[config.mk]
export PLATFORM = asap7
export DESIGN_NAME = fetch_flat
export DESIGN_NICKNAME = d
export VERILOG_FILES = /design/src/rtl/fetch_pkg.sv /design/src/rtl/fetch_if.sv /design/src/rtl/fetch_skid.sv /design/src/rtl/fetch.sv /design/src/flat_wrapper.sv
export SDC_FILE = /design/constraint.sdc
export NUM_CORES = 1
export LEC_CHECK = 0
export ABC_AREA = 1
export BUFFER_PORTS_ARGS = -buffer_cell BUFx2_ASAP7_75t_R
export CAP_MARGIN = 10
export CORE_AREA = 1 1 24.4 24.6
export CORNER = BC
export DETAILED_ROUTE_END_ITERATION = 7
export DIE_AREA = 0 0 25.4 25.6
export PLACE_DENSITY = 0.61
export SYNTH_ARGS = -nofsm -noshare
export SYNTH_HDL_FRONTEND = slang
export SYNTH_SLANG_ARGS = --single-unit
[constraint.sdc]
# times in ps, capacitances in fF
create_clock -name i_clk -period 960 [get_ports i_clk]
set_input_delay 192 -clock i_clk [delete_from_list [all_inputs] [get_ports i_clk]]
set_output_delay 192 -clock i_clk [all_outputs]
set_load 1 [all_outputs]
[src/rtl/fetch_pkg.sv]
// Shared definitions for the instruction-fetch stage: bubble encoding and FSM states.
package fetch_pkg;

  localparam logic [31:0] DEFAULT_NOP_INSTR = 32'h0000_0013;

  typedef enum logic {
    ST_RUN,
    ST_DROP
  } fetch_state_e;

endpackage

[src/rtl/fetch_if.sv]
// Fetch-stage signal bundle: control from hazard/execute, imem request/response, IF/ID outputs.
interface fetch_if;

  logic        i_stall;
  logic        i_redirect;
  logic [31:0] i_redirect_pc;
  logic        o_imem_ren;
  logic [31:0] o_imem_raddr;
  logic        i_imem_valid;
  logic [31:0] i_imem_rdata;
  logic        o_valid;
  logic [31:0] o_instr;
  logic [31:0] o_pc;
  logic [31:0] o_pc_plus4;

  modport master (
    input  i_stall, i_redirect, i_redirect_pc, i_imem_valid, i_imem_rdata,
    output o_imem_ren, o_imem_raddr, o_valid, o_instr, o_pc, o_pc_plus4
  );

  modport slave (
    output i_stall, i_redirect, i_redirect_pc, i_imem_valid, i_imem_rdata,
    input  o_imem_ren, o_imem_raddr, o_valid, o_instr, o_pc, o_pc_plus4
  );

endinterface

[src/rtl/fetch_skid.sv]
// One-entry {instr, pc} holding buffer for a response that lands while decode is stalled.
module fetch_skid (
  input  logic        clk,
  input  logic        rst,
  input  logic        load,
  input  logic        drain,
  input  logic        clear,
  input  logic [31:0] load_instr,
  input  logic [31:0] load_pc,
  output logic        valid,
  output logic [31:0] instr,
  output logic [31:0] pc
);

  logic        valid_q, valid_d;
  logic [31:0] instr_q, instr_d;
  logic [31:0] pc_q, pc_d;

  always_comb begin
    valid_d = valid_q;
    instr_d = instr_q;
    pc_d    = pc_q;
    if (clear) begin
      valid_d = 1'b0;
    end else if (load) begin
      valid_d = 1'b1;
      instr_d = load_instr;
      pc_d    = load_pc;
    end else if (drain) begin
      valid_d = 1'b0;
    end
  end

  always_ff @(posedge clk or posedge rst) begin
    if (rst) begin
      valid_q <= 1'b0;
      instr_q <= '0;
      pc_q    <= '0;
    end else begin
      valid_q <= valid_d;
      instr_q <= instr_d;
      pc_q    <= pc_d;
    end
  end

  assign valid = valid_q;
  assign instr = instr_q;
  assign pc    = pc_q;

endmodule

[src/rtl/fetch.sv]
// Instruction-fetch stage: PC, single-outstanding imem requests, skid buffer and IF/ID register.
module fetch
  import fetch_pkg::*;
#(
  parameter logic [31:0] RESET_ADDR = 32'h0000_0000,
  parameter logic [31:0] NOP_INSTR  = DEFAULT_NOP_INSTR
) (
  input logic      i_clk,
  input logic      i_rst,
  fetch_if.master  bus
);

  fetch_state_e state_q, state_d;
  logic [31:0]  pc_q, pc_d;
  logic [31:0]  req_pc_q, req_pc_d;
  logic         outstanding_q, outstanding_d;
  logic         valid_q, valid_d;
  logic [31:0]  instr_q, instr_d;
  logic [31:0]  id_pc_q, id_pc_d;
  logic [31:0]  id_pc4_q, id_pc4_d;

  logic         skid_valid, skid_load, skid_drain, skid_clear;
  logic [31:0]  skid_instr, skid_pc;
  logic         skid_empty_next, ren, resp;

  fetch_skid u_skid (
    .clk        (i_clk),
    .rst        (i_rst),
    .load       (skid_load),
    .drain      (skid_drain),
    .clear      (skid_clear),
    .load_instr (bus.i_imem_rdata),
    .load_pc    (req_pc_q),
    .valid      (skid_valid),
    .instr      (skid_instr),
    .pc         (skid_pc)
  );

  always_comb begin
    skid_empty_next = !skid_valid && !(bus.i_stall && bus.i_imem_valid);
    ren  = (state_q == ST_RUN) && !bus.i_redirect
           && (!outstanding_q || bus.i_imem_valid) && skid_empty_next;
    resp = (state_q == ST_RUN) && outstanding_q && bus.i_imem_valid;

    state_d       = state_q;
    pc_d          = pc_q;
    req_pc_d      = req_pc_q;
    outstanding_d = outstanding_q;
    valid_d       = valid_q;
    instr_d       = instr_q;
    id_pc_d       = id_pc_q;
    id_pc4_d      = id_pc4_q;
    skid_load     = 1'b0;
    skid_drain    = 1'b0;
    skid_clear    = 1'b0;

    if (ren) begin
      req_pc_d = pc_q;
      pc_d     = pc_q + 32'd4;
    end

    if (bus.i_redirect) begin
      pc_d = bus.i_redirect_pc;
      if (state_q == ST_RUN) begin
        valid_d    = 1'b0;
        instr_d    = NOP_INSTR;
        skid_clear = 1'b1;
        // A response still in flight belongs to the old path; remember to swallow it.
        if (outstanding_q && !bus.i_imem_valid) state_d = ST_DROP;
        else                                    outstanding_d = 1'b0;
      end else if (bus.i_imem_valid) begin
        outstanding_d = 1'b0;
        state_d       = ST_RUN;
      end
    end else if (state_q == ST_DROP) begin
      if (bus.i_imem_valid) begin
        outstanding_d = 1'b0;
        state_d       = ST_RUN;
      end
    end else begin
      if (ren)       outstanding_d = 1'b1;
      else if (resp) outstanding_d = 1'b0;

      if (bus.i_stall) begin
        skid_load = resp;
      end else if (resp) begin
        valid_d  = 1'b1;
        instr_d  = bus.i_imem_rdata;
        id_pc_d  = req_pc_q;
        id_pc4_d = req_pc_q + 32'd4;
      end else if (skid_valid) begin
        valid_d    = 1'b1;
        instr_d    = skid_instr;
        id_pc_d    = skid_pc;
        id_pc4_d   = skid_pc + 32'd4;
        skid_drain = 1'b1;
      end else begin
        valid_d = 1'b0;
        instr_d = NOP_INSTR;
      end
    end
  end

  always_ff @(posedge i_clk or posedge i_rst) begin
    if (i_rst) begin
      state_q       <= ST_RUN;
      pc_q          <= RESET_ADDR;
      req_pc_q      <= RESET_ADDR;
      outstanding_q <= 1'b0;
      valid_q       <= 1'b0;
      instr_q       <= NOP_INSTR;
      id_pc_q       <= '0;
      id_pc4_q      <= '0;
    end else begin
      state_q       <= state_d;
      pc_q          <= pc_d;
      req_pc_q      <= req_pc_d;
      outstanding_q <= outstanding_d;
      valid_q       <= valid_d;
      instr_q       <= instr_d;
      id_pc_q       <= id_pc_d;
      id_pc4_q      <= id_pc4_d;
    end
  end

  assign bus.o_imem_ren   = ren;
  assign bus.o_imem_raddr = {pc_q[31:2], 2'b00};
  assign bus.o_valid      = valid_q;
  assign bus.o_instr      = instr_q;
  assign bus.o_pc         = id_pc_q;
  assign bus.o_pc_plus4   = id_pc4_q;

endmodule

[src/flat_wrapper.sv]
// flat-port wrapper written by rule: the top's interface ports become plain ports
module fetch_flat import fetch_pkg::*;
#(
  parameter logic [31:0] RESET_ADDR = 32'h0000_0000,
  parameter logic [31:0] NOP_INSTR  = DEFAULT_NOP_INSTR
)
  (i_clk, i_rst, bus_i_stall, bus_i_redirect, bus_i_redirect_pc, bus_i_imem_valid, bus_i_imem_rdata, bus_o_imem_ren, bus_o_imem_raddr, bus_o_valid, bus_o_instr, bus_o_pc, bus_o_pc_plus4);
  fetch_if bus_i ();
  input logic i_clk;
  input logic i_rst;
  input wire logic [$bits(bus_i.i_stall)-1:0] bus_i_stall;
  input wire logic [$bits(bus_i.i_redirect)-1:0] bus_i_redirect;
  input wire logic [$bits(bus_i.i_redirect_pc)-1:0] bus_i_redirect_pc;
  input wire logic [$bits(bus_i.i_imem_valid)-1:0] bus_i_imem_valid;
  input wire logic [$bits(bus_i.i_imem_rdata)-1:0] bus_i_imem_rdata;
  output wire logic [$bits(bus_i.o_imem_ren)-1:0] bus_o_imem_ren;
  output wire logic [$bits(bus_i.o_imem_raddr)-1:0] bus_o_imem_raddr;
  output wire logic [$bits(bus_i.o_valid)-1:0] bus_o_valid;
  output wire logic [$bits(bus_i.o_instr)-1:0] bus_o_instr;
  output wire logic [$bits(bus_i.o_pc)-1:0] bus_o_pc;
  output wire logic [$bits(bus_i.o_pc_plus4)-1:0] bus_o_pc_plus4;
  assign bus_i.i_stall = bus_i_stall;
  assign bus_i.i_redirect = bus_i_redirect;
  assign bus_i.i_redirect_pc = bus_i_redirect_pc;
  assign bus_i.i_imem_valid = bus_i_imem_valid;
  assign bus_i.i_imem_rdata = bus_i_imem_rdata;
  assign bus_o_imem_ren = bus_i.o_imem_ren;
  assign bus_o_imem_raddr = bus_i.o_imem_raddr;
  assign bus_o_valid = bus_i.o_valid;
  assign bus_o_instr = bus_i.o_instr;
  assign bus_o_pc = bus_i.o_pc;
  assign bus_o_pc_plus4 = bus_i.o_pc_plus4;
  fetch #(.RESET_ADDR(RESET_ADDR), .NOP_INSTR(NOP_INSTR)) u_core (.i_clk(i_clk), .i_rst(i_rst), .bus(bus_i));
endmodule
==> results by group, run 1 <==
Outcome
  – Status: finished clean

Logic synthesis
  – Seq/Total Area, Yosys: 45.29%
  – Leading area contributor after synthesis: DFFASRHQNx1
  – Asr flop ratio synth: 100.0%
  – Cell Area, Synth: roughly 190 sq um
  – Synth warn: 1
  – Avg Inst Size Synth: roughly 0.13 sq um
  – Yosys reg bits: approximately 230
  – Synth top cells by count: INVx1 (234), DFFASRHQNx1 (226), NOR2x1 (164), AO21x1 (149), NAND2x1 (132)
  – Unique masters post-synth: 33
  – Main flop type after synthesis: DFFASRHQNx1
  – Synth top area cells: DFFASRHQNx1 (45%), NOR2x1 (7.6%), OAI21x1 (6.9%)
  – Cell count after synthesis: 1408
  – Most frequent cell after synthesis: INVx1
  – Synth top area share: 45.29%

Worst hold path
  – Min-Delay Path Class: reg -> reg

Routing
  – Iteration-0 DRC Markers: roughly 300
  – Via density: about 7.0
  – DRC viols: 0
  – Drt total wl: about 4500 um
  – Via count: between 10000 and 15000
  – Routed Antenna Nets: 0
  – Drt pass-1 iters: 4
  – WL/cell: between 2 and 2.5 um

Critical path
  – Crit path largest cell delay: ~110 ps
  – Crit path cell chain: BUFx2 -> INVx1 -> AND3x1 -> OA21x2 -> INVx1 -> AO32x1 -> AO21x1
  – Critical Path End Type: register
  – Worst path top cell family by delay: buffers and inverters
  – Worst-path maximum fanout: 47
  – Critical path's most frequent cell: INVx1
  – Buf+Inv Stages, Crit Path: 3
  – Critical-path top delay cell: INVx1
  – Crit path required time: just over 1000 ps
  – Worst Path Arrival: ~670 ps
  – Startpoint types: primary input
  – CP Class: in -> reg

Clocking
  – H-tree depth: 1
  – CTS max path bufs: 3
  – Reg clk slew, reported paths: approximately 14 ps
  – CTS Sinks: around 230
  – Latest clock arrival within the worst-skew pair: 66 ps
  – Post-CTS Setup Repair Bufs: 0
  – # hold bufs at CTS: 0
  – TritonCTS buffer count: 15
  – CTS resizes: 0
  – Root Buffer: BUFx8
  – CTS tree: done

Floorplanning
  – DIE HEIGHT: 25.60 um
  – Row count: between 80 and 90
  – Core footprint: 548.0 sq um
  – Full die area: around 650 sq um
  – Boundary pin count: approximately 200
  – Die Wd: 25.40 um
  – Starting density of the core: 34.52%

Placement
  – Placed cell count: 1896
  – Input/output buffers: roughly 200
  – Gpl congestion: around 0.55
  – Pre-CTS setup slack: ~290 ps
  – Dpl hpwl: approximately 3100 um
  – DP Area: roughly 210 sq um

Final layout
  – Diode count: 0
  – Share of layout cells above drive strength 1: between 10% and 20%
  – Finished Layout Cells: between 1500 and 2000
  – Nets@finish: about 1800
  – Cell area after layout: roughly 220 sq um
  – Layout area overhead: 14.94%

STA
  – Setup Viol. Count Final: 0
  – Worst-case clock skew: 6.750 ps
  – Setup TNS Final: 0 ps
  – Minimum clock period: 611.8 ps
  – Fin crit share: ~64%
  – Final Hold Viols: 0
  – Final Slew Violations: 0
  – Fmax: approximately 1600 MHz
  – Final worst slack: roughly 350 ps
  – WHS: a little over 40 ps
  – RSZ-0062 raised after global routing: no
  – Relative slew slack: roughly 16%
  – Worst-Margin Slew: roughly 270 ps

Job
  – Total of max-cap violations: 0

Pwr
  – Leakage: between 90 and 100 nW
  – Pwr Density: 7628 nW/um^2
  – Peak supply drop: 0.002119 V

Global route
  – Pin count of the biggest net entering global routing: 110
  – Vias in the first global route: 12090
  – First-pass GRT wire length: about 6700 um
  – Grt ovf: 0
  – Total GRT Usage: about 8.1%
path summary, 6_finish.rpt:
| check | slack (ps) | end | start | depth (start not counted) |
|---|---|---|---|---|
| max in group asynchronous | 630 | u_core.bus.o_instr[0] | i_rst | 3 |
| worst max register to register | 453 | u_core.bus.o_pc_plus4[5] | u_core.state_q | 6 |
| min in group asynchronous | 145 | u_core.u_skid.instr[24] | i_rst | 2 |
| worst min-delay path | 40 | u_core.bus.o_pc_plus4[6] | u_core.bus.o_pc_plus4[6] | 1 |
| worst min register to register | 40 | u_core.bus.o_pc_plus4[6] | u_core.bus.o_pc_plus4[6] | 1 |
| worst max-delay path | 348 | u_core.bus.o_pc_plus4[5] | bus_i_redirect | 7 |
through the flow:
| stage | util (%) | power (mW) |
|---|---|---|
| 6_report | 39.68 | 1.659 |
| 4_1_cts | 39.62 | 1.666 |
| 5_1_grt | 39.68 | 1.721 |
| 2_1_floorplan | - | 1.230 |
| 3_5_place_dp | 38.44 | 1.371 |
| 3_3_place_gp | 38.44 | 1.364 |
per-layer routing:
layer  wire length (um)  GRT usage, %
M7                    0             0
M6                    0             0
M5                  137         1.608
M4                  390         1.895
M3                 2060         15.37
M2                 1871         20.85
cells in the final DEF (no fill, tap or decap), types with 4 or more instances in the layout:
cell / instances
AOI22x1: 10
BUFx2: 196
NAND3x1: 28
AO32x1: 64
AO22x1: 20
NOR2x2: 4
DFFASRHQNx1: 226
AO21x1: 149
NAND2x2: 7
INVx3: 4
INVx1: 233
OA21x2: 24
XOR2x2: 15
AND2x2: 31
AOI21x1: 12
NAND2x1: 130
AND3x1: 41
BUFx16f: 13
TIEHIx1: 226
BUFx3: 6
NOR2x1: 163
OAI21x1: 112
OAI22x1: 4
report_power, final:
group / total (mW) / switching (mW) / internal (mW)
registers: 0.627 / 0.107 / 0.520
logic: 0.736 / 0.429 / 0.308
clock network: 0.295 / 0.144 / 0.151
worst register-to-register path, stage delays in order, from the launching register on:
cell and delay, ps:
DFFASRHQNx1 46, BUFx3 65, AND3x1 103, OA21x2 87, INVx1 130, AO32x1 54, AO21x1 17
registers in the layout, indices dropped and copies added (netlist names):
register,cells
u_core.bus.o_instr,32
u_core.pc_q,32
u_core.req_pc_q,32
u_core.bus.o_pc_plus4,32
u_core.u_skid.pc,32
u_core.u_skid.valid,1
u_core.bus.o_pc,30
u_core.state_q,1
u_core.bus.o_valid,1
u_core.outstanding_q,1
u_core.u_skid.instr,32
area by class of cell:
cell class / count / area (sq um)
Sequential cell: 226 / 85.67
Tap cell: 174 / 5.074
Multi-Input combinational cell: 828 / 84.45
Clock inverter: 9 / 1.618
Tie cell: 228 / 9.973
Fill cell: 2680 / 330.5
Timing Repair Buffer: 205 / 15.43
Inverter: 236 / 10.38
Clock buffer: 17 / 4.841
cells by family after synthesis:
kind of cell	Yosys count	synth area share, %
buf+inv	352	10.12
compound gates	400	22.60
simple gates	411	20.49
other cells	2	0.04624
flops	226	45.29
xor+xnor	17	1.457
Power figures use the tool's default switching activity.
==> run 2: changes to the inputs <==
==> constraint.sdc (replaced) <==
# times in ps, capacitances in fF
create_clock -name i_clk -period 630 [get_ports i_clk]
set_input_delay 126 -clock i_clk [delete_from_list [all_inputs] [get_ports i_clk]]
set_output_delay 126 -clock i_clk [all_outputs]
set_load 1 [all_outputs]
==> run 2 against run 1 <==
Sequential share of layout area increased by 0.12 points. Sequential power increased by 52%. Combinational power up 51%. Setup slack lost 150 ps. Sequential cell count did not move. First-iteration DRC count increased by 26%. Clock skew increased by 1.6 ps. Power is 51% higher. Clock power rose by 46%. Core utilization shrank 0.12 points. Register-to-register slack worse by 250 ps. Critical endpoint unchanged.
==> results by group, run 2 (same netlist as run 1, synthesis figures left out) <==
Final layout
  – Reg area: 85.67 sq um (unchanged)
  – Nets@finish: 1812 (+0.17%)
  – Diode count: 0 (unchanged)
  – Number of fill cells: 2794 (+4.3%)
  – Multi-input logic area: 84.45 sq um (unchanged)
  – Share of layout cells above drive strength 1: 18.22% (+0.094 points)
  – Layout area overhead: 14.58%
  – Commonest non-fill, non-tap cell in the layout: INVx1
  – Most frequent cells in the layout: INVx1 (233), DFFASRHQNx1 (226), TIEHIx1 (226)

Critical path
  – FF-to-FF End: u_core.bus.o_pc_plus4[5]
  – Critical-path top delay cell: INVx1
  – Worst-path maximum fanout: 39 (-17%)
  – Critical Path End Type: register
  – CP Class: reg -> reg
  – RR Startpoint: u_core.state_q
  – Reg2reg path depth: 7 (+1)
  – Crit path cell chain: INVx2 -> NOR2x1 -> BUFx3 -> OA21x2 -> INVx1 -> AO32x1 -> AO21x1
  – Crit path largest cell delay: 106 ps (-6 ps)
  – Crit path required time: 689 ps (-329 ps)
  – Buf+Inv Stages, Crit Path: 3 (unchanged)
  – Reg2reg setup slack: 202 ps (-251 ps)
  – Worst path top cell family by delay: buffers and inverters
  – Startpoint types: register
  – Worst Path Arrival: 487 ps (-182 ps)

Placement
  – Dpl hpwl: 3211 um (+2.0%)
  – Input/output buffers: 196 (unchanged)
  – Gpl congestion: 0.5578 (+1.3%)
  – Pre-CTS setup slack: 152.8 ps (-135.9 ps)

Pwr
  – Pwr Density: 11530 nW/um^2 (+51%)
  – Peak supply drop: 0.003249 V (+53%)
  – Total power: 2.500 mW (+51%)
  – Leakage: 96.95 nW (-0.52%)

Clocking
  – CTS resizes: 0 (unchanged)
  – CTS Sinks: 226 (unchanged)
  – # hold bufs at CTS: 0 (unchanged)
  – H-tree depth: 1 (unchanged)
  – Latest clock arrival within the worst-skew pair: 67 ps (about the same)
  – Post-CTS Setup Repair Bufs: 0 (unchanged)
  – Reg clk slew, reported paths: 14 ps (about the same)
  – CTS max path bufs: 3 (unchanged)
  – CTS tree: done
  – Root Buffer: BUFx8
  – TritonCTS buffer count: 14 (-1)

Routing
  – Iteration-0 DRC Markers: 383 (+26%)
  – Via count: 13330 (-1.2%)
  – DRC viols: 0 (unchanged)
  – WL/cell: 2.294 um (-1.1%)
  – Drt pass-1 iters: 4 (unchanged)
  – Drt total wl: 4415 um (-0.99%)
  – Routed Antenna Nets: 0 (unchanged)
  – Via density: 6.926 (-1.3%)

Floorplanning
  – DIE HEIGHT: 25.60 um (unchanged)
  – Full die area: 650.2 sq um (unchanged)
  – Starting density of the core: 34.52% (unchanged)
  – Row count: 87 (unchanged)
  – Die Wd: 25.40 um (unchanged)
  – Boundary pin count: 199 (unchanged)
  – Core footprint: 548.0 sq um (unchanged)

Global route
  – M3 Use GR: 15.57% (+0.20 points)
  – M2 usage: 20.28% (-0.57 points)
  – Pin count of the biggest net entering global routing: 81 (-26%)
  – Vias in the first global route: 12040 (-0.41%)
  – Grt ovf: 0 (unchanged)
  – Total GRT Usage: 8.050% (-0.057 points)
  – First-pass GRT wire length: 6726 um (-0.10%)
  – Busiest grt layer: M2
  – GRT M4 Usage: 2.139% (+0.24 points)

STA
  – Setup TNS Final: 0 ps (unchanged)
  – WHS: 38.83 ps (-1.461 ps)
  – RSZ-0062 raised after global routing: no
  – Final Hold Viols: 0 (unchanged)
  – Minimum clock period: around 430 ps
  – Fin crit share: about two thirds
  – Worst-Margin Slew: 266.1 ps (-2.502 ps)
  – Relative slew slack: 16.84% (+0.78 points)
  – Fmax: around 2300 MHz
  – Final worst slack: 201.6 ps (-146.6 ps)
  – Setup Viol. Count Final: 0 (unchanged)
  – Final Slew Violations: 0 (unchanged)
  – Worst-case clock skew: 8.307 ps (+1.556 ps)

Worst hold path
  – Worst hold endpoint: u_core.bus.o_pc[18]
  – Min-Delay Path Class: reg -> reg
  – Hold_sp: u_core.bus.o_pc[18]
  – Hold Path Depth: 1 (unchanged)

Outcome
  – Status: finished clean

Job
  – Total of max-cap violations: 0 (unchanged)
==> run 2: cell count changes in the layout (fill, tap and decap cells not counted), sizes merged <==
cell / previous run / this run
CKINVDC: 3 / 0
BUF: 222 / 227
==> run 2: worst max-delay path by stage <==
stage,endpoint,slack [ps],from,cells after the start
after detailed placement,u_core.bus.o_pc_plus4[5],153,bus_i_redirect,8
after CTS,u_core.bus.o_pc_plus4[5],199,u_core.state_q,7
after global routing,u_core.bus.o_pc_plus4[5],181,u_core.state_q,7
after global placement,u_core.bus.o_pc_plus4[5],155,bus_i_redirect,8
final,u_core.bus.o_pc_plus4[5],202,u_core.state_q,7
after floorplan,u_core.bus.o_instr[0],207,i_rst,1
==> run 2: per-layer routing <==
layer,vias to the layer above,routed length (um)
M5,0,113
M3,760,2060
M7,-,0
M1,4967,-
M2,7479,1835
M4,126,405
M6,0,0
==> run 2: power breakdown <==
part	leakage, nW	internal [mW]	total [mW]	switching [mW]
logic	66.2	0.466	1.11	0.648
registers	25.4	0.792	0.956	0.165
clock network	5.35	0.229	0.430	0.201
==> run 2: per-stage QoR <==
stage,util (%),cell area (sq um),instances
6_report,39.56,216.8,1925
5_1_grt,39.56,216.8,1925
4_1_cts,39.56,216.8,1925
3_5_place_dp,38.55,211.2,1901
3_3_place_gp,38.55,211.2,1901
2_1_floorplan,-,199.1,1634
==> run 2: final cells by class <==
type	instances	area share, %
inverter	236	4.803
clock inverter	6	0.2354
clock buffer	18	2.314
timing repair buffer	209	7.224
tap	174	2.341
sequential	226	39.52
multi-input combinational	828	38.96
tie	228	4.601
==> run 3: changes to the inputs <==
--- a/config.mk
+++ b/config.mk
@@ -12,7 +12,7 @@
 export CORNER = BC
 export DETAILED_ROUTE_END_ITERATION = 7
 export DIE_AREA = 0 0 25.4 25.6
-export PLACE_DENSITY = 0.61
+export PLACE_DENSITY = 0.63
 export SYNTH_ARGS = -nofsm -noshare
 export SYNTH_HDL_FRONTEND = slang
 export SYNTH_SLANG_ARGS = --single-unit
==> constraint.sdc (replaced) <==
# times in ps, capacitances in fF
create_clock -name i_clk -period 340 [get_ports i_clk]
set_input_delay 68 -clock i_clk [delete_from_list [all_inputs] [get_ports i_clk]]
set_output_delay 68 -clock i_clk [all_outputs]
set_load 1 [all_outputs]
==> run 3 against run 2 <==
Wire length up 2.8%. Sequential share of layout area is 0.52 points lower. Worst hold slack got worse by 24 ps. Non-clock buffer count grew 25. Global-route usage grew 0.23 points. Sequential power increased by 85%. Critical path depth decreased by 1. Clock power grew 85%. Sequential cell count unchanged. Register-to-register slack got worse by 160 ps. Final area up 1.3%.
==> results by group, run 3 (same netlist as run 1, synthesis figures left out) <==
Critical path
  – FF-to-FF End: u_core.bus.o_pc[15]
  – Reg2reg path depth: 8 (+1)
  – Crit path to: bus_o_imem_ren
  – Worst Path Arrival: 264 ps (-224 ps)
  – Worst-path maximum fanout: 57 (+46%)
  – Crit path required time: 272 ps (-417 ps)
  – Critical Path End Type: output pin
  – Worst Setup SP: u_core.state_q
  – RR Startpoint: u_core.outstanding_q
  – Reg2reg setup slack: 37 ps (-165 ps)
  – CP Class: reg -> out
  – Startpoint types: register

Placement
  – Pre-CTS setup slack: 30.13 ps (-122.7 ps)
  – Input/output buffers: 196 (unchanged)
  – Gpl congestion: 0.5576 (about the same)
  – Dpl hpwl: 3321 um (+3.4%)

Clocking
  – CTS Sinks: 226 (unchanged)
  – # hold bufs at CTS: 0 (unchanged)
  – TritonCTS buffer count: 14 (unchanged)
  – H-tree depth: 1 (unchanged)
  – Root Buffer: BUFx8
  – Post-CTS Setup Repair Bufs: 0 (unchanged)
  – CTS max path bufs: 3 (unchanged)
  – CTS tree: done
  – Latest clock arrival within the worst-skew pair: 65 ps (-2 ps)
  – Reg clk slew, reported paths: 17 ps (+3 ps)

STA
  – RSZ-0062 raised after global routing: no
  – Final Hold Viols: 0 (unchanged)
  – Worst-case clock skew: 6.014 ps (-2.293 ps)
  – Fmax: just over 3000 MHz
  – Fin crit share: 97.53%
  – Final Slew Violations: 0 (unchanged)
  – Minimum clock period: about 330 ps
  – Worst-Margin Slew: 189.0 ps (-77.11 ps)
  – Setup Viol. Count Final: 0 (unchanged)
  – Final worst slack: 8.402 ps (-193.2 ps)
  – Setup TNS Final: 0 ps (unchanged)
  – Relative slew slack: 40.94% (+24 points)

Pwr
  – Pwr Density: 21250 nW/um^2 (+84%)
  – Peak supply drop: 0.005599 V (+72%)
  – Total power: 4.668 mW (+87%)
  – Leakage: 99.89 nW (+3.0%)

Final layout
  – Core Util, Final: 40.09% (+0.53 points)
  – Commonest non-fill, non-tap cell in the layout: INVx1
  – Diode count: 0 (unchanged)
  – Share of layout cells above drive strength 1: 19.37% (+1.2 points)
  – Number of fill cells: 2693 (-3.6%)
  – Multi-input logic area: 84.45 sq um (unchanged)
  – Nets@finish: 1837 (+1.4%)
  – Most frequent cells in the layout: INVx1 (233), DFFASRHQNx1 (226), TIEHIx1 (226)
  – Layout area overhead: 16.12%
  – Reg area: 85.67 sq um (unchanged)

Job
  – Total of max-cap violations: 0 (unchanged)

Global route
  – Vias in the first global route: 12520 (+4.0%)
  – First-pass GRT wire length: 6920 um (+2.9%)
  – Grt ovf: 0 (unchanged)
  – Pin count of the biggest net entering global routing: 97 (+20%)
  – Total GRT Usage: 8.278% (+0.23 points)

Routing
  – WL/cell: 2.328 um (+1.5%)
  – Iteration-0 DRC Markers: 316 (-17%)
  – Drt total wl: 4539 um (+2.8%)
  – Drt pass-1 iters: 4 (unchanged)
  – DRC viols: 0 (unchanged)
  – Routed Antenna Nets: 0 (unchanged)
  – Via count: 13780 (+3.4%)
  – Via density: 7.067 (+2.0%)

Floorplanning
  – Die Wd: 25.40 um (unchanged)
  – Core footprint: 548.0 sq um (unchanged)
  – Boundary pin count: 199 (unchanged)
  – Row count: 87 (unchanged)
  – Full die area: 650.2 sq um (unchanged)
  – Starting density of the core: 34.52% (unchanged)
  – DIE HEIGHT: 25.60 um (unchanged)

Worst hold path
  – Min-Delay Path Class: in -> reg

Outcome
  – Status: finished clean
==> run 3: cell count changes in the layout (fill, tap and decap cells not counted), sizes merged <==
cell     previous run  this run
BUF               227       253
INV               242       240
CKINVDC             0         1
==> run 3: worst min path at each step <==
stage          cells after the start                      start                        end
6_report                           3      bus_i_redirect_pc[16]            u_core.pc_q[16]
5_1_grt                            3      bus_i_redirect_pc[16]            u_core.pc_q[16]
4_1_cts                            3      bus_i_redirect_pc[11]            u_core.pc_q[11]
3_5_place_dp                       1  u_core.bus.o_pc_plus4[10]  u_core.bus.o_pc_plus4[10]
3_3_place_gp                       1        u_core.bus.o_pc[18]        u_core.bus.o_pc[18]
2_1_floorplan                      1        u_core.bus.o_pc[18]        u_core.bus.o_pc[18]
==> run 3: worst max-delay path, stage by stage, from the launching register on <==
cell and delay [ps]:
DFFASRHQNx1 47, BUFx8 35, NAND2x1 23, AO21x1 20, NOR2x2 17, BUFx10 28, BUFx2 21
==> run 3: per-layer routing <==
layer | track usage [%] | vias up | routed length (um)
M7 | 0 | - | 0
M3 | 16.18 | 829 | 2117
M5 | 1.539 | 0 | 128
M1 | - | 5016 | -
M6 | 0 | 0 | 0
M2 | 20.84 | 7807 | 1866
M4 | 1.889 | 129 | 427
==> run 3: report_power, final <==
part | total (mW) | switching, mW | internal (mW)
clock | 0.796 | 0.377 | 0.419
sequential | 1.77 | 0.304 | 1.47
combinational | 2.10 | 1.22 | 0.884
total | 4.67 | 1.90 | 2.77
==> run 3: per-stage QoR <==
step	cell area (sq um)	cells	hold slack [ps]
5_1_grt	219.7	1950	11.18
4_1_cts	219.6	1950	11.88
3_5_place_dp	213.9	1926	39.26
3_3_place_gp	213.9	1926	38.33
6_report	219.7	1950	14.49
2_1_floorplan	199.1	1634	37.04
==> run 3: repair_timing <==
action | in CTS | in global routing
gates resized for setup | 0 | 2
setup endpoints to repair | 0 | 1
hold endpoints to repair | 0 | 0
==> run 3: cell type report <==
class / instances / share of cell area, %
Clock buffer: 19 / 2.270
Clock inverter: 5 / 0.3186
Inverter: 236 / 4.739
Multi-Input combinational cell: 828 / 38.44
Sequential cell: 226 / 39.00
Tap cell: 174 / 2.310
Tie cell: 228 / 4.540
Timing Repair Buffer: 234 / 8.377
